This design was run with modified .lib files in place of the original ASAP7 PDK's. Gate delays, capacitances and power were changed (see the excerpt below), so these are not the results of the original ASAP7. The PDK's .lef, .gds and wire RC files are unchanged.

<file path="src/rtl/dmem_arb_pkg.sv">
// Shared types for the two-port data-memory arbiter.
// Holds the sequencer state encoding and the port index constants.
// Imported by dmem_arbiter and rr_select2.
package dmem_arb_pkg;

  typedef enum logic {
    IDLE   = 1'b0,
    ACCESS = 1'b1
  } state_e;

  localparam logic PORT_CPU = 1'b0;
  localparam logic PORT_AUX = 1'b1;

endpackage

</file>
<file path="src/rtl/dmem_arbiter_rr_select2.sv">
// Two-way round-robin pick between the eligible requesters.
// Latency: purely combinational, zero cycles.
// Backpressure: none; the caller decides when a pick is consumed.
module rr_select2
  import dmem_arb_pkg::*;
(
  input  logic [1:0] eligible_i,
  input  logic       last_grant_i,
  output logic       winner_o,
  output logic       valid_o
);

  // Sole eligible port wins; on a tie the port not granted last time wins.
  always_comb begin
    valid_o  = |eligible_i;
    winner_o = PORT_CPU;
    if (&eligible_i) begin
      winner_o = ~last_grant_i;
    end else if (eligible_i[1]) begin
      winner_o = PORT_AUX;
    end
  end

endmodule

</file>
<file path="src/rtl/dmem_arbiter.sv">
// Shares one single-port data memory between the MEM stage (port 0) and an aux master (port 1).
// Latency: request sampled in IDLE, memory accessed next cycle, ack + rdata two cycles after req.
// Backpressure: req is held until ack; a port's req is ignored during its own ack cycle.
module dmem_arbiter
  import dmem_arb_pkg::*;
#(
  parameter int ADDR_BITS = 8
) (
  input  logic        clk,
  input  logic        reset,
  input  logic        p0_req,
  input  logic        p0_we,
  input  logic [31:0] p0_addr,
  input  logic [31:0] p0_wdata,
  output logic        p0_ack,
  output logic        p0_err,
  output logic [31:0] p0_rdata,
  input  logic        p1_req,
  input  logic        p1_we,
  input  logic [31:0] p1_addr,
  input  logic [31:0] p1_wdata,
  output logic        p1_ack,
  output logic        p1_err,
  output logic [31:0] p1_rdata,
  output logic [31:0] mem_addr,
  output logic [31:0] mem_wdata,
  output logic        mem_read,
  output logic        mem_write,
  input  logic [31:0] mem_rdata
);

  state_e      state_q;
  logic        last_grant_q;
  logic        idx_q;
  logic        we_q;
  logic        err_q;
  logic [31:0] addr_q;
  logic [31:0] wdata_q;
  logic        p0_ack_q;
  logic        p0_err_q;
  logic [31:0] p0_rdata_q;
  logic        p1_ack_q;
  logic        p1_err_q;
  logic [31:0] p1_rdata_q;

  logic [1:0]  elig;
  logic        sel_idx;
  logic        sel_vld;
  logic        win_we;
  logic        win_err;
  logic [31:0] win_addr;
  logic [31:0] win_wdata;
  logic        in_access;

  // A port that is being acked this cycle is still holding the old req; mask it.
  assign elig = {p1_req & ~p1_ack_q, p0_req & ~p0_ack_q};

  rr_select2 u_sel (
    .eligible_i   (elig),
    .last_grant_i (last_grant_q),
    .winner_o     (sel_idx),
    .valid_o      (sel_vld)
  );

  assign win_we    = (sel_idx == PORT_AUX) ? p1_we    : p0_we;
  assign win_addr  = (sel_idx == PORT_AUX) ? p1_addr  : p0_addr;
  assign win_wdata = (sel_idx == PORT_AUX) ? p1_wdata : p0_wdata;
  // Any set bit above the decoded word index means the address misses the memory.
  assign win_err   = |win_addr[31:ADDR_BITS+2];

  assign in_access = (state_q == ACCESS);
  assign mem_addr  = addr_q;
  assign mem_wdata = wdata_q;
  assign mem_read  = in_access & ~we_q & ~err_q;
  // Gating with reset keeps a reset edge that lands mid-access from committing the write.
  assign mem_write = in_access & we_q & ~err_q & reset;

  assign p0_ack   = p0_ack_q;
  assign p0_err   = p0_err_q;
  assign p0_rdata = p0_rdata_q;
  assign p1_ack   = p1_ack_q;
  assign p1_err   = p1_err_q;
  assign p1_rdata = p1_rdata_q;

  // Sequencer: latch the winner in IDLE, complete it with a one-cycle ack after ACCESS.
  always_ff @(posedge clk) begin
    if (!reset) begin
      state_q      <= IDLE;
      last_grant_q <= PORT_AUX;
      idx_q        <= PORT_CPU;
      we_q         <= 1'b0;
      err_q        <= 1'b0;
      addr_q       <= '0;
      wdata_q      <= '0;
      p0_ack_q     <= 1'b0;
      p0_err_q     <= 1'b0;
      p0_rdata_q   <= '0;
      p1_ack_q     <= 1'b0;
      p1_err_q     <= 1'b0;
      p1_rdata_q   <= '0;
    end else begin
      p0_ack_q <= 1'b0;
      p0_err_q <= 1'b0;
      p1_ack_q <= 1'b0;
      p1_err_q <= 1'b0;
      case (state_q)
        IDLE: begin
          if (sel_vld) begin
            idx_q        <= sel_idx;
            we_q         <= win_we;
            err_q        <= win_err;
            addr_q       <= win_addr;
            wdata_q      <= win_wdata;
            last_grant_q <= sel_idx;
            state_q      <= ACCESS;
          end
        end
        ACCESS: begin
          if (idx_q == PORT_CPU) begin
            p0_ack_q <= 1'b1;
            p0_err_q <= err_q;
            if (!we_q) p0_rdata_q <= err_q ? '0 : mem_rdata;
          end else begin
            p1_ack_q <= 1'b1;
            p1_err_q <= err_q;
            if (!we_q) p1_rdata_q <= err_q ? '0 : mem_rdata;
          end
          state_q <= IDLE;
        end
        default: state_q <= IDLE;
      endcase
    end
  end

endmodule

</file>
<file path="config.mk">
export PLATFORM = asap7
export DESIGN_NAME = dmem_arbiter
export DESIGN_NICKNAME = d
export VERILOG_FILES = /design/src/rtl/dmem_arb_pkg.sv /design/src/rtl/dmem_arbiter_rr_select2.sv /design/src/rtl/dmem_arbiter.sv
export SDC_FILE = /design/constraint.sdc
export NUM_CORES = 1
export LEC_CHECK = 0
export CORE_AREA = 2.5 2.5 18.1 18.3
export CORNER = WC
export DETAILED_ROUTE_END_ITERATION = 10
export DIE_AREA = 0 0 20.6 20.8
export DONT_BUFFER_PORTS = 1
export HOLD_SLACK_MARGIN = 15.0
export PLACE_DENSITY = 0.65
export SYNTH_ARGS = -nofsm -noshare
export SYNTH_HDL_FRONTEND = slang
export SYNTH_SLANG_ARGS = --single-unit
export WC_NLDM_LIB_FILES = /design/modified/asap7sc7p5t_AO_RVT_SS_nldm_211120.lib /design/modified/asap7sc7p5t_INVBUF_RVT_SS_nldm_220122.lib /design/modified/asap7sc7p5t_OA_RVT_SS_nldm_211120.lib /design/modified/asap7sc7p5t_SIMPLE_RVT_SS_nldm_211120.lib /design/modified/asap7sc7p5t_SEQ_RVT_SS_nldm_220123.lib
</file>
<file path="constraint.sdc">
# times in ps, capacitances in fF
create_clock -name clk -period 550 [get_ports clk]
set_input_delay 110 -clock clk [delete_from_list [all_inputs] [get_ports clk]]
set_output_delay 110 -clock clk [all_outputs]
set_load 3 [all_outputs]
</file>
<file path="asap7_excerpts/config.mk">
# Some lines of asap7/config.mk
# A value set with ?= is a default, which the design's own settings replace.
export DONT_USE_CELLS          = *x1p*_ASAP7* *xp*_ASAP7*
export DONT_USE_CELLS          += SDF* ICG*
export MIN_ROUTING_LAYER       ?= M2
export MIN_CLK_ROUTING_LAYER   ?= M4
export MAX_ROUTING_LAYER       ?= M7
</file>
<file path="asap7_excerpts/tech.lef">
# Some lines of asap7/lef/asap7_tech_1x_201209.lef
LAYER M2
  TYPE ROUTING ;
  DIRECTION HORIZONTAL ;
  WIDTH 0.018 ;
  PITCH 0.045 0.036 ;
END M2
LAYER M3
  TYPE ROUTING ;
  DIRECTION VERTICAL ;
  PITCH 0.036 ;
  WIDTH 0.018 ;
END M3
LAYER M4
  TYPE ROUTING ;
  DIRECTION HORIZONTAL ;
  PITCH 0.048 ;
  WIDTH 0.024 ;
END M4
LAYER M5
  TYPE ROUTING ;
  DIRECTION VERTICAL ;
  PITCH 0.048 ;
  WIDTH 0.024 ;
END M5
LAYER M6
  TYPE ROUTING ;
  DIRECTION HORIZONTAL ;
  PITCH 0.064 ;
  WIDTH 0.032 ;
END M6
LAYER M7
  TYPE ROUTING ;
  DIRECTION VERTICAL ;
  PITCH 0.064 ;
  WIDTH 0.032 ;
  TYPE ROUTING ;
  DIRECTION VERTICAL ;
END M7
# Some lines of asap7/lef/asap7sc7p5t_28_R_1x_220121a.lef
SITE asap7sc7p5t
  CLASS CORE ;
  SIZE 0.054 BY 0.270 ;
END asap7sc7p5t
</file>
<file path="asap7_excerpts/setRC.tcl">
# Some lines of asap7/setRC.tcl
# kohm/um and fF/um, for estimates until the routed wires are extracted.
set_layer_rc -layer M2 -resistance 4.62311E-02 -capacitance 1.84542E-01
set_layer_rc -layer M3 -resistance 3.63251E-02 -capacitance 1.53955E-01
set_layer_rc -layer M4 -resistance 2.03083E-02 -capacitance 1.89434E-01
set_layer_rc -layer M5 -resistance 1.93005E-02 -capacitance 1.71593E-01
set_layer_rc -layer M6 -resistance 1.18619E-02 -capacitance 1.76146E-01
set_layer_rc -layer M7 -resistance 1.25311E-02 -capacitance 1.47030E-01
set_wire_rc -signal -resistance 3.23151E-02 -capacitance 1.73323E-01
set_wire_rc -clock -resistance 5.13971E-02 -capacitance 1.44549E-01
</file>
<file path="asap7_excerpts/modified/cells.lib">
/* modified .lib (not the original values) */
/* An excerpt, not the whole library; the values are the modified ones that the flow read. It holds,
   for a selection of cell families, the type with the most instances after synthesis (run 1). It
   also covers part of the worst setup path after synthesis (run 1). Delay tables are given for some
   arcs of that path, cut to the rows and columns near its slews and loads. The other tables are
   samples, cut to their first index points. Units and nominal conditions, the same in each file,
   are given once. Everything else is left out. */
/* /design/modified/asap7sc7p5t_AO_RVT_SS_nldm_211120.lib (modified) */
library (asap7sc7p5t_AO_RVT_SS_nldm_211120) {
  delay_model : table_lookup;
  capacitive_load_unit (1,ff);
  leakage_power_unit : "1pW";
  time_unit : "1ps";
  voltage_unit : "1V";
  nom_voltage : 0.63;
  lu_table_template (delay_template_7x7_x1) {
    variable_1 : input_net_transition;
    variable_2 : total_output_net_capacitance;
  }
  cell (AO21x2_ASAP7_75t_R) {
    area : 0.10206;
    leakage_power () {
      value : 2485.75;
    }
    pin (Y) {
      direction : output;
      function : "(A1 * A2) + (B)";
      timing () {
        related_pin : "A2";
        timing_sense : positive_unate;
        timing_type : combinational;
        cell_fall (delay_template_7x7_x1) {
          index_1 ("10, 20, 40");
          index_2 ("1.44, 2.88, 5.76");
          values ( \
            "65.6435, 74.9825, 90.3654", \
            "70.4833, 79.8497, 95.2301", \
            "81.4671, 90.7884, 105.673" \
          );
        }
      }
    }
    pin (A1) {
      direction : input;
      capacitance : 0.54585;
    }
    pin (A2) {
      direction : input;
      capacitance : 0.561467;
    }
    pin (B) {
      direction : input;
      capacitance : 0.562105;
    }
  }
}
/* /design/modified/asap7sc7p5t_INVBUF_RVT_SS_nldm_220122.lib (modified) */
library (asap7sc7p5t_INVBUF_RVT_SS_nldm_211120) {
  lu_table_template (delay_template_7x7_x1) {
    variable_1 : input_net_transition;
    variable_2 : total_output_net_capacitance;
  }
  cell (BUFx2_ASAP7_75t_R) {
    area : 0.0729;
    leakage_power () {
      value : 1056.1;
    }
    pin (Y) {
      direction : output;
      function : "A";
    }
    pin (A) {
      direction : input;
      capacitance : 0.612865;
    }
  }
  cell (BUFx6f_ASAP7_75t_R) {
    area : 0.1458;
    pin (Y) {
      direction : output;
      function : "A";
      timing () {
        related_pin : "A";
        timing_sense : positive_unate;
        timing_type : combinational;
        cell_fall (delay_template_7x7_x1) {
          index_1 ("40, 80");
          index_2 ("5.76, 11.52");
          values ( \
            "43.3968, 49.6305", \
            "54.9276, 61.5333" \
          );
        }
      }
    }
    pin (A) {
      direction : input;
      capacitance : 1.35428;
    }
  }
  cell (INVx1_ASAP7_75t_R) {
    area : 0.04374;
    leakage_power () {
      value : 657.657;
    }
    pin (Y) {
      direction : output;
      function : "!A";
      timing () {
        related_pin : "A";
        timing_sense : negative_unate;
        timing_type : combinational;
        cell_rise (delay_template_7x7_x1) {
          index_1 ("5, 10, 20");
          index_2 ("0.72, 1.44, 2.88");
          values ( \
            "9.73731, 14.3308, 23.4011", \
            "11.4714, 16.0966, 25.1773", \
            "14.9058, 19.6282, 28.7293" \
          );
        }
      }
    }
    pin (A) {
      direction : input;
      capacitance : 0.561403;
    }
  }
}
/* /design/modified/asap7sc7p5t_OA_RVT_SS_nldm_211120.lib (modified) */
library (asap7sc7p5t_OA_RVT_SS_nldm_211120) {
  lu_table_template (delay_template_7x7_x1) {
    variable_1 : input_net_transition;
    variable_2 : total_output_net_capacitance;
  }
  power_lut_template (power_template_7x7_x1) {
    variable_1 : input_transition_time;
    variable_2 : total_output_net_capacitance;
  }
  cell (OA211x2_ASAP7_75t_R) {
    area : 0.11664;
    leakage_power () {
      value : 2244.72;
    }
    pin (Y) {
      direction : output;
      function : "(A1 * B * C) + (A2 * B * C)";
      internal_power () {
        related_pin : "C";
        when : "(!A1 * A2 * B)";
        rise_power (power_template_7x7_x1) {
          index_1 ("5, 10, 20");
          index_2 ("1.44, 2.88, 5.76");
          values ( \
            "0.207654, 0.213096, 0.220833", \
            "0.206677, 0.212135, 0.219944", \
            "0.204958, 0.210849, 0.218549" \
          );
        }
      }
    }
    pin (A1) {
      direction : input;
      capacitance : 0.574698;
    }
    pin (A2) {
      direction : input;
      capacitance : 0.611382;
    }
    pin (B) {
      direction : input;
      capacitance : 0.463476;
    }
    pin (C) {
      direction : input;
      capacitance : 0.476448;
    }
  }
  cell (OA31x2_ASAP7_75t_R) {
    area : 0.2187;
    pin (Y) {
      direction : output;
      function : "(A1 * B1) + (A2 * B1) + (A3 * B1)";
      timing () {
        related_pin : "A1";
        timing_sense : positive_unate;
        timing_type : combinational;
        cell_fall (delay_template_7x7_x1) {
          index_1 ("20, 40, 80");
          index_2 ("1.44, 2.88");
          values ( \
            "57.4266, 65.1088", \
            "62.4566, 70.132", \
            "69.9013, 77.8996" \
          );
        }
      }
    }
    pin (A1) {
      direction : input;
      capacitance : 1.04286;
    }
    pin (A2) {
      direction : input;
      capacitance : 1.04827;
    }
    pin (A3) {
      direction : input;
      capacitance : 1.27519;
    }
    pin (B1) {
      direction : input;
      capacitance : 0.592021;
    }
  }
}
/* /design/modified/asap7sc7p5t_SIMPLE_RVT_SS_nldm_211120.lib (modified) */
library (asap7sc7p5t_SIMPLE_RVT_SS_nldm_211120) {
  lu_table_template (delay_template_7x7_x1) {
    variable_1 : input_net_transition;
    variable_2 : total_output_net_capacitance;
  }
  power_lut_template (power_template_7x7_x1) {
    variable_1 : input_transition_time;
    variable_2 : total_output_net_capacitance;
  }
  cell (AND2x2_ASAP7_75t_R) {
    area : 0.08748;
    leakage_power () {
      value : 1851.94;
    }
    pin (Y) {
      direction : output;
      function : "(A * B)";
      internal_power () {
        related_pin : "B";
        rise_power (power_template_7x7_x1) {
          index_1 ("5, 10");
          index_2 ("1.44, 2.88");
          values ( \
            "0.116632, 0.121714", \
            "0.115206, 0.119951" \
          );
        }
      }
    }
    pin (A) {
      direction : input;
      capacitance : 0.474346;
    }
    pin (B) {
      direction : input;
      capacitance : 0.519811;
    }
  }
  cell (AND2x4_ASAP7_75t_R) {
    area : 0.1458;
    pin (Y) {
      direction : output;
      function : "(A * B)";
      timing () {
        related_pin : "A";
        timing_sense : positive_unate;
        timing_type : combinational;
        cell_fall (delay_template_7x7_x1) {
          index_1 ("40, 80, 160");
          index_2 ("2.88, 5.76");
          values ( \
            "38.696, 43.042", \
            "49.7577, 54.3436", \
            "64.5868, 69.6441" \
          );
        }
      }
    }
    pin (A) {
      direction : input;
      capacitance : 1.00998;
    }
    pin (B) {
      direction : input;
      capacitance : 0.969765;
    }
  }
  cell (NAND2x1_ASAP7_75t_R) {
    area : 0.08748;
    leakage_power () {
      value : 734.328;
    }
    pin (Y) {
      direction : output;
      function : "(!A) + (!B)";
      timing () {
        related_pin : "A";
        timing_sense : negative_unate;
        timing_type : combinational;
        cell_rise (delay_template_7x7_x1) {
          index_1 ("5, 10");
          index_2 ("0.72, 1.44");
          values ( \
            "15.3981, 20.2807", \
            "17.0895, 22.0139" \
          );
        }
      }
    }
    pin (A) {
      direction : input;
      capacitance : 1.01739;
    }
    pin (B) {
      direction : input;
      capacitance : 1.01689;
    }
  }
  cell (OR3x1_ASAP7_75t_R) {
    area : 0.08748;
    leakage_power () {
      value : 1369.98;
    }
    pin (Y) {
      direction : output;
      function : "(A) + (B) + (C)";
    }
    pin (A) {
      direction : input;
      capacitance : 0.58213;
    }
    pin (B) {
      direction : input;
      capacitance : 0.541557;
    }
    pin (C) {
      direction : input;
      capacitance : 0.542109;
    }
  }
  cell (OR4x1_ASAP7_75t_R) {
    area : 0.10206;
    pin (Y) {
      direction : output;
      function : "(A) + (B) + (C) + (D)";
      timing () {
        related_pin : "C";
        timing_sense : positive_unate;
        timing_type : combinational;
        cell_fall (delay_template_7x7_x1) {
          index_1 ("20, 40");
          index_2 ("0.72, 1.44");
          values ( \
            "72.2017, 79.9593", \
            "76.4541, 84.2056" \
          );
        }
      }
    }
    pin (A) {
      direction : input;
      capacitance : 0.587227;
    }
    pin (B) {
      direction : input;
      capacitance : 0.540473;
    }
    pin (C) {
      direction : input;
      capacitance : 0.536204;
    }
    pin (D) {
      direction : input;
      capacitance : 0.556443;
    }
  }
}
/* /design/modified/asap7sc7p5t_SEQ_RVT_SS_nldm_220123.lib (modified) */
library (asap7sc7p5t_SEQ_RVT_SS_nldm_220123) {
  lu_table_template (delay_template_7x7) {
    variable_1 : input_net_transition;
    variable_2 : total_output_net_capacitance;
  }
  power_lut_template (passive_power_template_7x1) {
    variable_1 : input_transition_time;
  }
  cell (DFFHQNx1_ASAP7_75t_R) {
    area : 0.2916;
    leakage_power () {
      value : 2361.18;
    }
    pin (QN) {
      direction : output;
      function : "IQN";
      timing () {
        related_pin : "CLK";
        timing_sense : non_unate;
        timing_type : rising_edge;
        cell_fall (delay_template_7x7) {
          index_1 ("5, 10");
          index_2 ("1.44, 2.88");
          values ( \
            "117.422, 137.301", \
            "120.171, 140.07" \
          );
        }
      }
    }
    pin (CLK) {
      direction : input;
      capacitance : 0.460037;
      internal_power () {
        when : "(!D * !QN)";
        fall_power (passive_power_template_7x1) {
          index_1 ("5, 10, 20");
          values ( \
            "0.568641, 0.565991, 0.560829" \
          );
        }
      }
    }
    pin (D) {
      direction : input;
      capacitance : 0.540468;
    }
    ff (IQN,IQNN) {
      clocked_on : "CLK";
      next_state : "!D";
    }
  }
}
</file>
(results with the modified .lib)
; ---- The excerpt's cells in the synthesized netlist (run 1)
[synth_cells_by_type]
columns = cell, count, area_um2
row1 = AND2x2, 168, 14.697
row2 = INVx1, 138, 6.036
row3 = DFFHQNx1, 137, 39.949
row4 = OA211x2, 129, 15.047
row5 = OR3x1, 69, 6.036
row6 = NAND2x1, 67, 5.861
row7 = BUFx2, 55, 4.010
row8 = OR4x1, 4, 0.408
row9 = BUFx6f, 2, 0.292
row10 = AO21x2, 2, 0.204
row11 = OA31x2, 1, 0.219
row12 = AND2x4, 1, 0.146
row13 = types not in the excerpt (10), 21, 2.245
row14 = all cells, 794, 95.149

; ---- Slew, load and delay along the worst setup path after synthesis (run 1)
; Ideal clock, no wire load.
[synth_path_start]
path_type = flip-flop to flip-flop
launch_clk_at_ps = 0.0
[synth_arcs]
columns = cell, pins, edge_in_out, input_slew_ps, load_cap_fF, cell_delay_ps
row1 = DFFHQNx1, CLK -> QN, rise -> fall, 0.0, 2.53, 129.7
row2 = AND2x4, A -> Y, fall -> fall, 78.1, 1.21, 46.6
row3 = AO21x2, A2 -> Y, fall -> fall, 12.9, 4.76, 86.5
row4 = BUFx6f, A -> Y, fall -> fall, 60.1, 6.62, 50.2
row5 = OR4x1, C -> Y, fall -> fall, 22.4, 0.55, 70.8
row6 = AO22x2, A2 -> Y, fall -> fall, 25.3, 1.04, 75.7
row7 = OA31x2, A1 -> Y, fall -> fall, 29.0, 0.53, 54.9
[synth_capture]
arrival_time_ps = 514.3
required_time_ps = 533.5
slack_ps = 19.2

(results with the modified .lib)
==> out/metrics.yaml, run 1 <==
status: "finished, violations left"
failed_checks: "setup timing"
syn_area_um2: 95.1
clock-sinks: 137
gp_routability_congestion: 0.580
grt_pass1_vias: 6135
crit_start: "p0_ack$_SDFF_PN0_"
worst_clock_skew_ps: 10.4
portBuffers: 0
yosysMostFrequentCell: "AND2x2"
syn_nets: 960
chipWidth_um: 20.6
core-area_um2: 239
worstSetupEndpointType: "flip-flop"
rsz0062_at_grt: "true"
fin_crit_ps: 569
leakage_nw: 1110
cp_max_fo: 5
crit_slowest_cell: "DFFHQNx1"
slew_headroom_pct: 27.7
setup_tns_ps: -421
cp_num_buf_inv: 1
clock_latency_ps: 149
max_freq_ghz: 1.76
rows: 57
clock_path_buffers: 2
avgSynthCellArea_um2: 0.120
viasPerCell: 7.18
critical_path_class: "reg -> reg"
crit_family: "compound AO/OA/AOI/OAI gates"
overflow: 0
synth-seq-area-share_pct: 42.0
maxSlewViolCount: 0
critPathRequiredTime_ps: 686
cts-buffers-inserted: 17
grt_usage_pct: 7.26
worst-slew-pin-transition_ps: 231
yosysWarnings: 1
cpPeakStageDelay_ps: 148
die-area_um2: 428
first_pass_iters: 4
worstHoldStart: "mem_rdata[16]"
cts_htree_levels: 4
synthToLayoutAreaGrowth_pct: 13.4
cp-start-kind: "flip-flop"
cts_tree: "done"
hold_viol: 0
drc: 0
p_total_mw: 0.758
synth.largest_area_cell: "DFFHQNx1"
async_reset_ff_share_pct: 0
hp-class: "in -> reg"
r2r-start: "p0_ack$_SDFF_PN0_"
vdd_drop_max_mv: 2.50
synth-main-ff-cell: "DFFHQNx1"
io_pins: 300
path_clk_slew_ps: 26
whs_ps: 23.2
p_per_area_mw_per_mm2: 7020
routedWlPerCell_um: 2.90
grt_max_degree: 134
synth_top_area_share_pct: 42.0
synth_cells: 794
drtIter0Drc: 205
num_antenna_cells: 0
period_share_pct: 104
path_cells: "AND2x4, AO21x2, BUFx3, OR5x1, AO22x2, OA31x2"
fin_ws_ps: -19.3
fin_nets: 1000
totalWireLength_um: 2790
yosysUniqueCellTypes: 22
ant_nets: 0
cts-root-buf: "BUFx4"
layout-drive-gt1-share_pct: 49.3
final_cells: 959
worstPathArrival_ps: 705
max_cap_viol_count: 0
dp.cells: 871
vias: 6881
ys_top_cells_by_count: "AND2x2, INVx1, DFFHQNx1"
setup_viol: 43
ys_ff_latch: 137
die_h_um: 20.8
dpl.hpwl_um: 2080
synth_area_leaders: "DFFHQNx1, OA211x2, AND2x2"
initial_core_util_pct: 39.8
grt_pass1_wl_um: 3820
-- cell type report --
class                   count  area (µm²)
clock buffers              24        5.44
clock inverters             6       0.481
fillers                  1170         131
inverters                 138        6.04
multi-input cells         460        45.1
flip-flops and latches    137        40.0
well taps                 114        3.32
repair buffers             80        7.52
-- metal layers --
layer	vias to the layer above	wire length (µm)	global-route usage, %
M5	4	299	4.90
M7	-	1	0
M3	577	957	10.2
M2	3472	964	14.2
M6	2	0	0
M1	2648	-	-
M4	178	561	7.55
-- sequential cells by signal, summed over array words and instances (netlist names) --
signal / flops
last_grant_q: 1
p0_err: 1
in_access: 1
p1_err: 1
p0_ack: 1
err_q: 1
mem_addr: 32
p0_rdata: 32
we_q: 1
mem_wdata: 32
p1_ack: 1
p1_rdata: 32
idx_q: 1
-- final timing paths --
| kind | end | slack [ps] | depth (start not counted) |
|---|---|---|---|
| max reg2reg | err_q$_SDFFE_PN0P_ | -19 | 6 |
| max | err_q$_SDFFE_PN0P_ | -19 | 6 |
| min reg2reg | p0_err$_SDFF_PP0_ | 176 | 2 |
| min | p0_rdata[16]$_SDFFE_PN0P_ | 23 | 2 |
-- what timing repair did --
item                                   4_1_cts  5_1_grt
pin swaps                                    0       18
resized for setup                            1       23
hold buffers                                12       31
endpoints found under the hold margin       10       54
setup endpoints to repair                   38       53
setup buffers                                1        9
gates cloned                                 0        5
-- power breakdown --
part | switching, mW | internal [mW]
logic | 0.0752 | 0.0761
clock network | 0.0983 | 0.169
registers | 0.00886 | 0.329
-- stage by stage --
stage	setup WS (ps)	util, %	cell area (µm²)
after floorplan	19.2	-	95.1
after global placement	-1.05	40.4	96.6
after detailed placement	-7.03	40.4	96.6
after CTS	-16.1	43.2	103
after global routing	-29.3	45.1	108
final	-19.3	45.1	108
-- cells in the final DEF, fill, tap and decap left out, types with 3 or more instances in the layout --
master    Yosys  layout
INVx3         0       3
AND2x2      168     160
OA211x2     129     129
INVx4         0       3
AND3x1        3       3
AND2x4        1       9
NAND2x1      67      67
INVx1       138     138
OR4x1         4       4
BUFx10        0      20
OR5x1         6       6
DFFHQNx1    137     136
OA21x2        3       4
BUFx3         2       6
OR3x1        69      69
BUFx6f        2      12
BUFx24        0       3
BUFx2        55      56
-- logic make-up after synthesis --
logic type / synth area share (%)
buffers and inverters: 11.2
flip-flops: 42.0
AO/OA/AOI/OAI: 17.2
AND/OR/NAND/NOR: 29.7
Power figures use the tool's default switching activity.
==> run 2, diff against run 1 <==
--- a/config.mk
+++ b/config.mk
@@ -12,6 +12,7 @@
 export DONT_BUFFER_PORTS = 1
 export HOLD_SLACK_MARGIN = 15.0
 export PLACE_DENSITY = 0.65
+export SETUP_SLACK_MARGIN = 20.0
 export SYNTH_ARGS = -nofsm -noshare
 export SYNTH_HDL_FRONTEND = slang
 export SYNTH_SLANG_ARGS = --single-unit
(results with the modified .lib)
==> out/metrics.yaml, run 2 (same netlist as run 1, synthesis figures left out) <==
status: "finished, violations left"
failed_checks: "setup timing"
cpPeakStageDelay_ps: 133
crit_family: "compound AO/OA/AOI/OAI gates"
final_cells: 946
totalWireLength_um: 2850
max_freq_ghz: 1.79
rows: 57
synthToLayoutAreaGrowth_pct: 15.7
slew_headroom_pct: 34.5
chipWidth_um: 20.6
first_pass_iters: 4
cp_max_fo: 6
clock_latency_ps: 149
cp-start-kind: "flip-flop"
final_common_cell: "INVx1"
r2r-start: "p0_ack$_SDFF_PN0_"
cts_htree_levels: 4
clock_path_buffers: 2
layout_common_cells: "INVx1, DFFHQNx1, AND2x2"
fill_cells: 1131
worst_clock_skew_ps: 9.00
crit_slowest_cell: "DFFHQNx1"
drc: 0
cts-root-buf: "BUFx4"
critPathRequiredTime_ps: 687
initial_core_util_pct: 39.8
leakage_nw: 1150
core-area_um2: 239
drtIter0Drc: 207
portBuffers: 0
cts-buffers-inserted: 17
cts_tree: "done"
fin_crit_ps: 559
multiInputGateArea_um2: 46.7
final_area_um2: 110
fin_util_pct: 46.0
cp_num_buf_inv: 2
period_share_pct: 102
seq_area_um2: 40.0
rsz0062_at_grt: "true"
placed_area_um2: 95.5
fin_ws_ps: -8.54
reg2reg_depth: 7
path_clk_slew_ps: 31
grt_usage_pct: 7.64
p_per_area_mw_per_mm2: 7050
worstReg2RegEnd: "err_q$_SDFFE_PN0P_"
grt_pass1_wl_um: 3990
num_antenna_cells: 0
clock-sinks: 137
io_pins: 300
hp-class: "in -> reg"
grt_max_degree: 99
setup_viol: 1
grt_pass1_vias: 6298
dpl.hpwl_um: 2050
r2r_slack_ps: -9
maxSlewViolCount: 0
viasPerCell: 7.33
hold_viol: 0
fin_nets: 985
critical_path_class: "reg -> reg"
cp-endpoint: "err_q$_SDFFE_PN0P_"
dp.cells: 862
max_cap_viol_count: 0
die-area_um2: 428
layout-drive-gt1-share_pct: 48.6
vias: 6933
vdd_drop_max_mv: 2.60
worstSetupEndpointType: "flip-flop"
crit_start: "p0_ack$_SDFF_PN0_"
routedWlPerCell_um: 3.02
path_cells: "BUFx3, NAND2x2, OA21x2, BUFx6f, OR5x1, AO221x1, OA31x2"
ant_nets: 0
die_h_um: 20.8
overflow: 0
worstPathArrival_ps: 696
cp.depth: 7
whs_ps: 30.4
worst-slew-pin-transition_ps: 210
gp_routability_congestion: 0.551
run 2: area by class of cell:
cell class	instances	area share (%)
multi-input combinational	459	42.4
sequential	137	36.3
inverter	138	5.49
clock buffer	23	5.02
timing repair buffer	66	6.71
tap	114	3.02
clock inverter	9	1.03
run 2: repair_timing:
action                                  in CTS  in global routing
pin swaps                                   24                 19
setup buffers                                7                  3
gates cloned                                 5                  3
hold endpoints to repair                    41                 42
endpoints found under the setup margin      47                 61
hold buffers                                13                 21
gates resized for setup                     44                 33
run 2: how the worst min path moves through the flow:
| stage | from | depth (start not counted) | slack [ps] | to |
|---|---|---|---|---|
| detailed placement | idx_q$_SDFFE_PN0P_ | 1 | 130 | p0_ack$_SDFF_PN0_ |
| floorplan | idx_q$_SDFFE_PN0P_ | 1 | 121 | p0_ack$_SDFF_PN0_ |
| finish | reset | 1 | 30 | mem_addr[31]$_SDFFE_PN0P_ |
| global route | reset | 1 | 17 | mem_addr[31]$_SDFFE_PN0P_ |
| CTS | mem_rdata[1] | 2 | 15 | p0_rdata[1]$_SDFFE_PN0P_ |
| global placement | idx_q$_SDFFE_PN0P_ | 1 | 129 | p0_ack$_SDFF_PN0_ |
run 2: per-layer routing:
| metal | part of all wire [%] | wire length [µm] | track usage [%] | up-vias |
|---|---|---|---|---|
| M7 | 0 | 0 | 0 | - |
| M6 | 0 | 0 | 0 | 0 |
| M5 | 10 | 291 | 4.87 | 2 |
| M4 | 20 | 560 | 7.37 | 198 |
| M3 | 37 | 1050 | 11.6 | 627 |
| M2 | 33 | 950 | 14.6 | 3488 |
| M1 | - | - | - | 2618 |
run 2: metrics by stage:
| step | setup TNS [ps] | setup slack [ps] | total power, mW |
|---|---|---|---|
| after CTS | 0 | 5.81 | 0.773 |
| final | -8.54 | -8.54 | 0.777 |
| after detailed placement | -1.96 | -1.96 | 0.487 |
| after floorplan | 0 | 23.1 | 0.478 |
| after global routing | -233 | -14.4 | 0.796 |
| after global placement | 0 | 1.56 | 0.487 |
run 2: where the power goes:
part,switching (mW),internal (mW)
combinational,0.0776,0.0790
clock,0.106,0.176
sequential,0.00850,0.329
run 2: worst reg2reg max path: stages (launching register included):
cell and delay (ps):
DFFHQNx1 133, BUFx3 49, NAND2x2 16, OA21x2 69, BUFx6f 46, OR5x1 76, AO221x1 98, OA31x2 61
==> run 3, diff against run 2 <==
--- a/config.mk
+++ b/config.mk
@@ -5,13 +5,13 @@
 export SDC_FILE = /design/constraint.sdc
 export NUM_CORES = 1
 export LEC_CHECK = 0
+export BUFFER_PORTS_ARGS = -buffer_cell BUFx2_ASAP7_75t_R
 export CORE_AREA = 2.5 2.5 18.1 18.3
 export CORNER = WC
 export DETAILED_ROUTE_END_ITERATION = 10
 export DIE_AREA = 0 0 20.6 20.8
-export DONT_BUFFER_PORTS = 1
-export HOLD_SLACK_MARGIN = 15.0
-export PLACE_DENSITY = 0.65
+export HOLD_SLACK_MARGIN = 8.0
+export PLACE_DENSITY = 0.77
 export SETUP_SLACK_MARGIN = 20.0
 export SYNTH_ARGS = -nofsm -noshare
 export SYNTH_HDL_FRONTEND = slang
(results with the modified .lib)
==> out/metrics.yaml, run 3 (same netlist as run 1, synthesis figures left out) <==
routedWlPerCell_um: 2.41
whs_ps: 50.7
rows: 57
gp_routability_congestion: 0.551
dp.cells: 1170
grt_pass1_vias: 7364
hold_depth: 3
first_pass_iters: 4
fill_cells: 1257
synthToLayoutAreaGrowth_pct: 32.4
drc: 0
initial_core_util_pct: 39.8
fin_crit_ps: 559
core-area_um2: 239
hold_viol: 0
clock_path_buffers: 2
cts_htree_levels: 4
cts-buffers-inserted: 17
clock-sinks: 137
fin_ws_ps: -9.08
cp.depth: 6
layout-drive-gt1-share_pct: 61.1
p_per_area_mw_per_mm2: 6160
maxSlewViolCount: 0
r2r_slack_ps: -9
cts-root-buf: "BUFx4"
p_total_mw: 0.776
leakage_nw: 1290
path_clk_slew_ps: 27
clock_latency_ps: 147
cp_max_fo: 5
portBuffers: 299
io_pins: 300
totalWireLength_um: 2940
viasPerCell: 6.45
vdd_drop_max_mv: 2.44
worstSetupEndpointType: "flip-flop"
layout_common_cells: "BUFx2, AND2x2, INVx1"
period_share_pct: 102
worst_clock_skew_ps: 8.70
chipWidth_um: 20.6
critPathRequiredTime_ps: 683
max_freq_ghz: 1.79
overflow: 0
worstPathArrival_ps: 692
final_cells: 1216
fin_nets: 1255
slew_headroom_pct: 48.5
die_h_um: 20.8
status: "finished, violations left"
postCtsHoldBufs: 0
crit_slowest_cell: "DFFHQNx1"
ant_nets: 0
cp-start-kind: "flip-flop"
reg2reg_depth: 6
dpl.hpwl_um: 2250
rsz0062_at_grt: "true"
drtIter0Drc: 211
max_cap_viol_count: 0
worst-slew-pin-transition_ps: 165
grt_usage_pct: 7.96
num_antenna_cells: 0
cpPeakStageDelay_ps: 146
final_common_cell: "BUFx2"
cp_num_buf_inv: 1
vias: 7845
grt_max_degree: 65
setup_viol: 4
hp-class: "in -> reg"
crit_family: "compound AO/OA/AOI/OAI gates"
path_cells: "AND2x4, AO21x2, BUFx3, OR4x1, AO22x2, OA31x2"
critical_path_class: "reg -> reg"
cts_tree: "done"
grt_pass1_wl_um: 4300
die-area_um2: 428
failed_checks: "setup timing"
-- run 3: changes by cell type in the layout (fill, tap and decap cells not counted), sizes merged --
| cell | previous run | this run |
|---|---|---|
| BUF | 89 | 359 |
| INV | 145 | 146 |
| AO21 | 4 | 5 |
| CKINVDC | 2 | 0 |
-- run 3: cell type report --
class                      count  area [µm²]  share of cell area (%)
clock buffer                  24        4.94                    3.92
clock inverter                 8       0.627                   0.498
inverter                     138        6.05                    4.80
multi-input combinational    460        45.3                    36.0
sequential                   137        40.0                    31.7
tap                          114        3.32                    2.64
timing repair buffer         335        25.8                    20.5
-- run 3: final timing paths --
path | endpoint | startpoint
worst max-delay path | err_q$_SDFFE_PN0P_ | p0_ack$_SDFF_PN0_
worst min-delay path | p1_rdata[23]$_SDFFE_PN0P_ | mem_rdata[23]
worst max register to register | err_q$_SDFFE_PN0P_ | p0_ack$_SDFF_PN0_
worst min register to register | p0_ack$_SDFF_PN0_ | idx_q$_SDFFE_PN0P_
-- run 3: metrics by stage --
| step | area [µm²] | worst slack [ps] | util (%) | TNS (ps) |
|---|---|---|---|---|
| 3_3_place_gp | 118 | -15.3 | 49.3 | -386 |
| 3_5_place_dp | 118 | -22.9 | 49.3 | -585 |
| 6_report | 126 | -9.08 | 52.6 | -23.7 |
| 2_1_floorplan | 95.1 | 23.1 | - | 0 |
| 4_1_cts | 125 | -10.3 | 52.4 | -25.1 |
| 5_1_grt | 126 | -18.6 | 52.6 | -239 |
-- run 3: metal layers --
layer	wire length [µm]	up-vias	track usage, %	part of all wire, %
M4	556	152	7.27	19
M1	-	3160	-	-
M6	0	0	0	0
M7	0	-	0	0
M3	1100	597	12.7	37
M5	245	0	4.25	8.3
M2	1040	3936	15.7	35
-- run 3: worst reg2reg max path, stage by stage (launching register included) --
cell	delay (ps)
DFFHQNx1	146
AND2x4	47
AO21x2	95
BUFx3	53
OR4x1	63
AO22x2	82
OA31x2	58
-- run 3: where the power goes --
group | switching (mW) | total (mW) | internal, mW
Clock | 0.0995 | 0.252 | 0.152
Combinational | 0.0873 | 0.187 | 0.0985
Sequential | 0.00868 | 0.338 | 0.329
Total | 0.195 | 0.776 | 0.580
-- run 3: what timing repair did --
action                                  4_1_cts  5_1_grt
setup buffers                                 7        5
cloned                                        2        1
gates resized for setup                      24        7
hold endpoints to repair                      0        0
pin swaps                                     2        2
endpoints found under the setup margin       65       69
